**src/rtl/mem_port_arbiter3_pkg.sv**
```systemverilog
// Shared encodings for the three-way memory port arbiter: mux selects, FSM states,
// requester indices and the modulo-3 index step.
package mem_port_arbiter3_pkg;

  localparam logic [1:0] SEL_REQ0 = 2'b00;
  localparam logic [1:0] SEL_REQ1 = 2'b01;
  localparam logic [1:0] SEL_REQ2 = 2'b10;

  localparam logic ST_IDLE  = 1'b0;
  localparam logic ST_GRANT = 1'b1;

  localparam int unsigned IFETCH = 0;
  localparam int unsigned LSU    = 1;
  localparam int unsigned DBG    = 2;

  // Step a requester index modulo 3; the unused encoding folds back to requester 0.
  function automatic logic [1:0] next_idx(input logic [1:0] idx);
    logic [1:0] nxt;
    unique case (idx)
      SEL_REQ0: nxt = SEL_REQ1;
      SEL_REQ1: nxt = SEL_REQ2;
      default:  nxt = SEL_REQ0;
    endcase
    return nxt;
  endfunction

endpackage

```
**src/rtl/rr_pick3.sv**
```systemverilog
// Combinational rotate-priority encoder over three requesters: the first set bit
// found searching ptr, ptr+1, ptr+2 (mod 3) wins.
module rr_pick3
  import mem_port_arbiter3_pkg::*;
(
  input  logic [2:0] req,
  input  logic [1:0] ptr,
  output logic       valid,
  output logic [1:0] idx
);

  logic [1:0] c0, c1, c2;

  always_comb begin
    c0 = (ptr == 2'b11) ? SEL_REQ0 : ptr;
    c1 = next_idx(c0);
    c2 = next_idx(c1);
    // Later assignments override earlier ones, so the candidate nearest ptr wins.
    idx = SEL_REQ0;
    if (req[c2]) idx = c2;
    if (req[c1]) idx = c1;
    if (req[c0]) idx = c0;
  end

  assign valid = |req;

endmodule

```
**src/rtl/mem_port_arbiter3.sv**
```systemverilog
// Round-robin owner of the shared 32-bit memory port: fetch, load/store and debug/DMA,
// with locked back-to-back transfers up to a hold cap and a no-response timeout.
module mem_port_arbiter3
  import mem_port_arbiter3_pkg::*;
#(
  parameter int unsigned MAX_HOLD = 4,
  parameter int unsigned WAIT_MAX = 16,
  parameter int unsigned CW       = 5
) (
  input  logic       clk,
  input  logic       reset,
  input  logic [2:0] req,
  input  logic [2:0] lock,
  input  logic       mem_ready,
  output logic [2:0] gnt,
  output logic [1:0] sel,
  output logic       mem_valid,
  output logic [2:0] done,
  output logic       timeout
);

  logic          state_q, state_d;
  logic [1:0]    ptr_q, ptr_d;
  logic [CW-1:0] wait_q, wait_d;
  logic [CW-1:0] hold_q, hold_d;
  logic [2:0]    gnt_q, gnt_d;
  logic [1:0]    sel_q, sel_d;
  logic          valid_q, valid_d;
  logic          timeout_q, timeout_d;

  logic          pick_valid;
  logic [1:0]    pick_idx;
  logic          release_port;

  rr_pick3 u_pick (
    .req   (req),
    .ptr   (ptr_q),
    .valid (pick_valid),
    .idx   (pick_idx)
  );

  always_comb begin
    state_d      = state_q;
    ptr_d        = ptr_q;
    wait_d       = wait_q;
    hold_d       = hold_q;
    gnt_d        = gnt_q;
    sel_d        = sel_q;
    valid_d      = valid_q;
    timeout_d    = 1'b0;
    release_port = 1'b0;

    if (state_q == ST_IDLE) begin
      if (pick_valid) begin
        state_d = ST_GRANT;
        gnt_d   = 3'b001 << pick_idx;
        sel_d   = pick_idx;
        valid_d = 1'b1;
        wait_d  = '0;
        hold_d  = '0;
      end
    end else begin
      // Abort beats completion beats timeout; completion also wins over a same-cycle expiry.
      if (!req[sel_q]) begin
        release_port = 1'b1;
      end else if (mem_ready) begin
        if (lock[sel_q] && (hold_q < CW'(MAX_HOLD - 1))) begin
          hold_d = hold_q + 1'b1;
          wait_d = '0;
        end else begin
          release_port = 1'b1;
        end
      end else if (wait_q == CW'(WAIT_MAX - 1)) begin
        release_port = 1'b1;
        timeout_d    = 1'b1;
      end else begin
        wait_d = wait_q + 1'b1;
      end

      if (release_port) begin
        state_d = ST_IDLE;
        gnt_d   = 3'b000;
        sel_d   = SEL_REQ0;
        valid_d = 1'b0;
        ptr_d   = next_idx(sel_q);
        wait_d  = '0;
        hold_d  = '0;
      end
    end
  end

  always_ff @(posedge clk) begin
    if (reset) begin
      state_q   <= ST_IDLE;
      ptr_q     <= SEL_REQ0;
      wait_q    <= '0;
      hold_q    <= '0;
      gnt_q     <= 3'b000;
      sel_q     <= SEL_REQ0;
      valid_q   <= 1'b0;
      timeout_q <= 1'b0;
    end else begin
      state_q   <= state_d;
      ptr_q     <= ptr_d;
      wait_q    <= wait_d;
      hold_q    <= hold_d;
      gnt_q     <= gnt_d;
      sel_q     <= sel_d;
      valid_q   <= valid_d;
      timeout_q <= timeout_d;
    end
  end

  assign gnt       = gnt_q;
  assign sel       = sel_q;
  assign mem_valid = valid_q;
  assign timeout   = timeout_q;
  assign done      = gnt_q & {3{mem_ready & valid_q}};

endmodule

```
**config.mk**
```make
export PLATFORM = ihp-sg13g2
export DESIGN_NAME = mem_port_arbiter3
export DESIGN_NICKNAME = d
export VERILOG_FILES = /design/src/rtl/mem_port_arbiter3_pkg.sv /design/src/rtl/rr_pick3.sv /design/src/rtl/mem_port_arbiter3.sv
export SDC_FILE = /design/constraint.sdc
export NUM_CORES = 1
export LEC_CHECK = 0
export ABC_AREA = 1
export BUFFER_PORTS_ARGS = -buffer_cell sg13g2_buf_4
export CAP_MARGIN = 20
export CORE_MARGIN = 25
export CORE_UTILIZATION = 40
export CTS_CLUSTER_SIZE = 5
export DETAILED_ROUTE_END_ITERATION = 10
export PLACE_DENSITY_LB_ADDON = 0.12
export SETUP_SLACK_MARGIN = 0.02
export SLEW_MARGIN = 30
export SYNTH_ARGS = -nofsm -noshare
export SYNTH_HDL_FRONTEND = slang
export SYNTH_HIERARCHICAL = 1
export SYNTH_SLANG_ARGS = --single-unit
```
**constraint.sdc**
```tcl
create_clock -name clk -period 1.9 [get_ports clk]
set_clock_uncertainty 0.05 [all_clocks]
set_input_delay 0.475 -clock clk [delete_from_list [all_inputs] [get_ports clk]]
set_output_delay 0.475 -clock clk [all_outputs]
set_load 0.01 [all_outputs]
```
==> PnR_summary.wiki, run 1 <==
{| class="wikitable"
! Metric !! Value
|-
| Status || completed
|-
| Kind of start point of the critical path || primary input
|-
| Total routed wirelength || 3460 um
|-
| Pleak || around 150 nW
|-
| Global-route wire length before repair || around 6000 um
|-
| Share of layout cells above drive strength 1 || 0.224
|-
| Area growth from synthesis to layout || 23.3%
|-
| Arrival time of data at the critical path endpoint || around 0.79 ns
|-
| Routed length per placed instance || a little over 20 um
|-
| Final non-filler cell total || 170
|-
| Final standard cell utilization of the core || 0.508
|-
| Rel. slew slack || 0.908
|-
| # Post-CTS Setup Buffers || 0
|-
| Setup total negative slack || 0 ns
|-
| Total clock sinks || 20
|-
| Input/output buffers || 18
|-
| Yosys cell types || 24
|-
| Detailed-routing iteration count for the pre-antenna-repair pass || 4
|-
| Post-cts resize count || 0
|-
| Number of buffers between clock root and the deepest sink || 2
|-
| DR vias || roughly 870
|-
| N_diodes || 0
|-
| Wire length on Metal4 || between 30 and 40 um
|-
| DP Cell Count || around 170
|-
| Data required time of the worst path || ~1.4 ns
|-
| Standard-cell row count || 18
|-
| Warnings, synthesis || 4
|-
| Max-cap viol count || 0
|-
| GRT Util Overall || 0.0374
|-
| Power per cell area || between 300 and 400 nW/um^2
|-
| Number of nets at the end of the flow || approximately 180
|-
| Actual transition at the worst max-transition pin || between 0.2 and 0.25 ns
|-
| CTS HTree Levels || 2
|-
| Post-synthesis sequential area ratio || 0.506
|-
| Worst-skew pair later-pin latency || about 0.19 ns
|-
| Vertical extent of the die || 120 um
|-
| Effective utilization at floorplan || 0.412
|-
| Highest Clock Rate || 760 MHz
|-
| Fraction of power spent switching nets || 0.182
|-
| Startpoint of the worst-slack reg-to-reg timing path || sel[1]$_SDFFE_PP0P_
|-
| Residual DRC || 0
|-
| Min-delay worst type || reg2reg
|-
| Detailed router's first-iteration violation count || 39
|-
| # IOs || 19
|-
| Number of buffers added by the clock tree synthesis step || 5
|-
| Clock root buffer || sg13g2_buf_2
|-
| Largest net degree at the start of global routing || 9
|-
| Logic pwr share || 0.107
|-
| Critical-path maximum fanout || 7
|-
| Psw || 151 uW
|-
| Number of hold violations in the final report || 0
|-
| Die area || ~14000 sq um
|-
| Flops & latches, synth || 20
|-
| Metal2 layer wirelength in the final routing || about 1900 um
|-
| Final slew viol count || 0
|-
| Max-fanout violation count || 0
|-
| Placeable core area || approximately 4700 sq um
|-
| Hpwl dp || ~2900 um
|-
| Worst Path Class, Setup || in2out
|-
| Setup violation total in the final timing report || 0
|-
| Launching instance or port of the critical path || mem_ready
|-
| Area of the multi-input gates || around 860 sq um
|-
| Clock tree from TritonCTS || built
|-
| Seq pwr share || 0.724
|-
| Setup repair after global routing missed its margin || no
|-
| Tmin final || between 1 and 1.5 ns
|-
| Overall Power || 828 uW
|-
| Fillcell total || between 200 and 300
|-
| Via count of the first global-routing pass || around 930
|-
| Min-Delay Startpoint || hold_q[2]$_SDFFE_PP0P_
|-
| Remaining global-route overflow || 0
|-
| Part of the cycle the worst path needs || 0.692
|-
| Clock network fraction of total power || 0.169
|-
| Reg clk slew, reported paths || approximately 0.06 ns
|-
| Die Span X || between 100 and 150 um
|-
| Footprint of the flip-flops and latches || 980 sq um
|-
| Cell-internal power || 677 uW
|-
| Placer's final routability congestion estimate || ~0.48
|-
| Metal3 wire length || approximately 1500 um
|-
| IR Drop Worst-Case VDD || between 3000 and 4000 uV
|-
| Number of antenna violations at the first check in global routing || 0
|-
| Via-per-instance ratio || 5.14
|-
| Sort of element at the end of the critical path || output pin
|-
| Number of hold-repair buffers added at the cts stage || 0
|-
| Post-DRT Antenna Nets || 0
|-
| Inserted tap cell count || 0
|-
| Gate count of the mapped netlist || roughly 130
|-
| Avg Inst Size Synth || around 15 sq um
|-
| Synthesized area || slightly below 2000 sq um
|-
| Leading cell types in the layout, fill and taps excluded || sg13g2_dfrbpq_1, sg13g2_tiehi, sg13g2_buf_4
|}
==> worst max-delay path, cell delays in order <==
cell and delay [ns]:
sg13g2_buf_4 0.09, sg13g2_and3_1 0.13, sg13g2_buf_4 0.09
==> cell type report <==
class	instances	share of cell area
clock buffers	5	0.0190
inverters	15	0.0364
multi-input cells	90	0.358
repair buffers	20	0.115
flip-flops and latches	20	0.410
tie cells	20	0.0607
==> synth_stat cells <==
cell,instances,area share
sg13g2_and3_1,5,0.033
sg13g2_nand4_1,1,0.0056
sg13g2_xnor2_1,1,0.0075
sg13g2_xor2_1,3,0.022
sg13g2_nand2b_1,2,0.0094
sg13g2_nor4_1,1,0.0056
sg13g2_nand2_2,6,0.034
sg13g2_nor2b_2,1,0.0066
sg13g2_nor3_2,2,0.017
sg13g2_a21oi_1,11,0.052
sg13g2_nor2b_1,3,0.014
sg13g2_a22oi_1,3,0.017
sg13g2_tiehi,1,0.0037
sg13g2_nor2_1,12,0.045
sg13g2_nor3_1,3,0.014
sg13g2_inv_1,12,0.034
sg13g2_nand2_1,14,0.052
sg13g2_inv_2,3,0.011
sg13g2_o21ai_1,3,0.014
sg13g2_dfrbpq_1,20,0.51
sg13g2_nand3_1,15,0.070
sg13g2_nor2_2,3,0.017
sg13g2_buf_1,1,0.0037
sg13g2_nand3b_1,1,0.0066
==> metrics by stage <==
step	hold slack [ns]	cell area [sq um]	setup slack, ns
after floorplan	0.209	2080	0.684
after global placement	0.224	2340	0.431
after detailed placement	0.222	2340	0.418
after CTS	0.241	2390	0.578
after global routing	0.255	2390	0.508
final	0.239	2390	0.585
==> sequential cells by signal, indices dropped and copies added, names as in the netlist <==
| signal | flops |
|---|---|
| state_q | 1 |
| mem_valid | 1 |
| timeout | 1 |
| ptr_q | 2 |
| wait_q | 5 |
| hold_q | 5 |
| sel | 2 |
| gnt | 3 |
==> logic make-up after synthesis <==
kind of cell	share of synthesized area
simple gates	0.330
flops	0.506
compound gates	0.0823
buf+inv	0.0487
xor+xnor	0.0300
other cells	0.00375
==> worst paths after layout <==
check	slack, ns	endpoint	cells past startpoint
worst min-delay path	0.24	hold_q[2]$_SDFFE_PP0P_	2
worst min register to register	0.24	hold_q[2]$_SDFFE_PP0P_	2
worst max-delay path	0.58	done[2]	3
worst max register to register	0.62	gnt[2]$_SDFFE_PP0P_	10
==> power by group through the flow <==
stage          registers (mW)  clock network, mW  logic (mW)
2_1_floorplan           0.607                  0      0.0512
3_3_place_gp            0.608                  0      0.0877
3_5_place_dp            0.609                  0      0.0885
4_1_cts                 0.599              0.145      0.0891
5_1_grt                 0.600              0.161       0.101
6_report                0.599              0.140      0.0888
==> layer usage <==
metal / up-vias / part of all wire / track usage
Metal1: 502 / - / -
Metal2: 367 / 0.56 / 0.0977
Metal3: 4 / 0.43 / 0.0570
Metal4: 0 / 0.011 / 0
Metal5: - / 0 / 0
(Power assumes the default switching activity.)
==> run 2: changes to the inputs <==
==> constraint.sdc (replaced) <==
create_clock -name clk -period 1.1 [get_ports clk]
set_clock_uncertainty 0.05 [all_clocks]
set_input_delay 0.275 -clock clk [delete_from_list [all_inputs] [get_ports clk]]
set_output_delay 0.275 -clock clk [all_outputs]
set_load 0.01 [all_outputs]
==> run 2 against run 1 <==
  * The flow now finishes with violations (setup timing)
  * Power is 80% higher
  * Die area stayed put
  * Critical endpoint is now hold_q[2]$_SDFFE_PP0P_
  * Critical path type is now reg2reg
  * Critical path depth is 6 higher
  * Sequential share of layout area is 5.4 points lower
  * Sequential power is 72% higher
  * Highest routed layer unchanged
  * Setup slack worse by 0.59 ns
==> PnR_summary.wiki, run 2 (same netlist as run 1, synthesis figures left out) <==
{| class="wikitable"
! Metric !! Value
|-
| Cells along the critical path || nor2_2 -> nand2_1 -> nand3_1 -> inv_2 -> buf_8 -> nor3_2 -> nor2_2 -> buf_1 -> nor3_2
|-
| Number of hold violations in the final report || 0 (unchanged)
|-
| # IOs || 19 (unchanged)
|-
| Placer's final routability congestion estimate || 0.491 (+2.1%)
|-
| Tmin final || approximately 1.1 ns
|-
| Detailed router's first-iteration violation count || 61 (+56%)
|-
| Number of buffers between clock root and the deepest sink || 2 (unchanged)
|-
| Violations in the final reports || setup timing
|-
| Power per cell area || 537 nW/um^2 (+55%)
|-
| Remaining global-route overflow || 0 (unchanged)
|-
| Number of buffers added by the clock tree synthesis step || 5 (unchanged)
|-
| Sort of element at the end of the critical path || flip-flop
|-
| Reg clk slew, reported paths || 0.06 ns (about the same)
|-
| Worst slack after detailed placement || -0.0586 ns (-0.477 ns)
|-
| Arrival time of data at the critical path endpoint || 1.12 ns (+0.33 ns)
|-
| GRT Util Overall || 0.0407 (+0.00325)
|-
| Global-route wire length before repair || 6370 um (+8.3%)
|-
| Critical-path maximum fanout || 5 (-2)
|-
| Share of layout cells above drive strength 1 || 0.298 (+0.0745)
|-
| Post-DRT Antenna Nets || 0 (unchanged)
|-
| Pleak || 131 nW (-13%)
|-
| Largest stage delay on the critical path || 0.22 ns (+0.09 ns)
|-
| Status || complete, but fails checks
|-
| Total clock sinks || 20 (unchanged)
|-
| DR vias || 1040 (+19%)
|-
| Via-per-instance ratio || 5.00 (-2.6%)
|-
| Area growth from synthesis to layout || 43.0%
|-
| Input/output buffers || 18 (unchanged)
|-
| Setup violation total in the final timing report || 2 (+2)
|-
| Routed length per placed instance || 18.5 um (-9.3%)
|-
| Rel. slew slack || 0.934 (+0.0260)
|-
| Highest Clock Rate || ~900 MHz
|-
| Kind of cell adding the most delay to the critical path || simple AND/OR/NAND/NOR gates
|-
| Crit path buffers/inverters || 3 (+1)
|-
| Placeable core area || 4700 sq um (unchanged)
|-
| Final setup margin || -0.00870 ns (-0.594 ns)
|-
| Leading cell types in the layout, fill and taps excluded || sg13g2_buf_1, sg13g2_tiehi, sg13g2_buf_4
|-
| Die Span X || 120 um (unchanged)
|-
| Effective utilization at floorplan || 0.412 (unchanged)
|-
| Worst hold margin || 0.191 ns (-0.0479 ns)
|-
| N_diodes || 0 (unchanged)
|-
| Data required time of the worst path || 1.11 ns (-0.26 ns)
|-
| Max-fanout violation count || 0 (unchanged)
|-
| Residual DRC || 0 (unchanged)
|-
| Largest net degree at the start of global routing || 8 (-1)
|-
| Actual transition at the worst max-transition pin || 0.164 ns (-0.0652 ns)
|-
| Standard-cell row count || 18 (unchanged)
|-
| Clock root buffer || sg13g2_buf_2
|-
| Setup repair after global routing missed its margin || yes
|-
| Total routed wirelength || 3840 um (+11%)
|-
| Number of nets at the end of the flow || 219 (+21%)
|-
| Worst Path Class, Setup || reg2reg
|-
| Via count of the first global-routing pass || 1073 (+15%)
|-
| Number of hold-repair buffers added at the cts stage || 0 (unchanged)
|-
| Number of antenna violations at the first check in global routing || 0 (unchanged)
|-
| Min-delay worst type || in2reg
|-
| Kind of start point of the critical path || flip-flop
|-
| Worst-skew pair later-pin latency || 0.19 ns (about the same)
|-
| Hpwl dp || 3130 um (+9.6%)
|-
| Die area || 14300 sq um (unchanged)
|-
| Part of the cycle the worst path needs || 1.01
|-
| Clock tree from TritonCTS || built
|-
| Vertical extent of the die || 120 um (unchanged)
|-
| Detailed-routing iteration count for the pre-antenna-repair pass || 4 (unchanged)
|-
| Slowest cell on crit path || sg13g2_dfrbpq_2
|-
| IR Drop Worst-Case VDD || 3100 uV (-19%)
|-
| Inserted tap cell count || 0 (unchanged)
|-
| Final slew viol count || 0 (unchanged)
|-
| CTS HTree Levels || 2 (unchanged)
|-
| Most common cell after layout, fill and taps aside || sg13g2_buf_1
|-
| Max-cap viol count || 0 (unchanged)
|}
## run 2: cell type report
cell class / count / area [sq um]
tie: 20 / 145
inverter: 15 / 90.7
clock buffer: 5 / 45.4
fill: 277 / 1930
timing repair buffer: 58 / 595
multi-input combinational: 90 / 907
sequential: 20 / 987
## run 2: metrics by stage
step	util	cell area (sq um)	cells	total power, mW	setup TNS (ns)
6_report	0.589	2770	208	1.49	-0.00947
5_1_grt	0.589	2770	208	1.55	-1.07
4_1_cts	0.574	2700	206	1.48	0
3_5_place_dp	0.545	2560	191	1.24	-0.634
3_3_place_gp	0.545	2560	191	1.24	-0.346
2_1_floorplan	-	2080	146	1.14	0
## run 2: final timing paths
| check | slack, ns | to | startpoint | depth (start not counted) |
|---|---|---|---|---|
| worst min-delay path | 0.19 | ptr_q[0]$_SDFFE_PP0P_ | reset | 2 |
| worst max register to register | -0.009 | hold_q[2]$_SDFFE_PP0P_ | sel[1]$_SDFFE_PP0P_ | 9 |
| worst min register to register | 0.25 | hold_q[3]$_SDFFE_PP0P_ | hold_q[3]$_SDFFE_PP0P_ | 1 |
| worst max-delay path | -0.009 | hold_q[2]$_SDFFE_PP0P_ | sel[1]$_SDFFE_PP0P_ | 9 |
## run 2: where the power goes
group | switching [mW] | total, mW | internal [mW]
Sequential | 0.0188 | 1.03 | 1.02
Combinational | 0.108 | 0.212 | 0.104
Clock | 0.150 | 0.240 | 0.0905
## run 2: what timing repair did
action                                  CTS  global route
setup buffers                            10             3
endpoints found under the setup margin   19            20
pin swaps                                 5             8
resized for setup                         6            14
## run 2: layer usage
metal / global-route usage / part of all wire / wire length [um] / up-vias
Metal2: 0.103 / 0.55 / 2100 / 434
Metal4: 0 / 0.035 / 134 / 0
Metal5: 0 / 0 / 0 / -
Metal1: - / - / - / 584
Metal3: 0.0641 / 0.42 / 1610 / 22
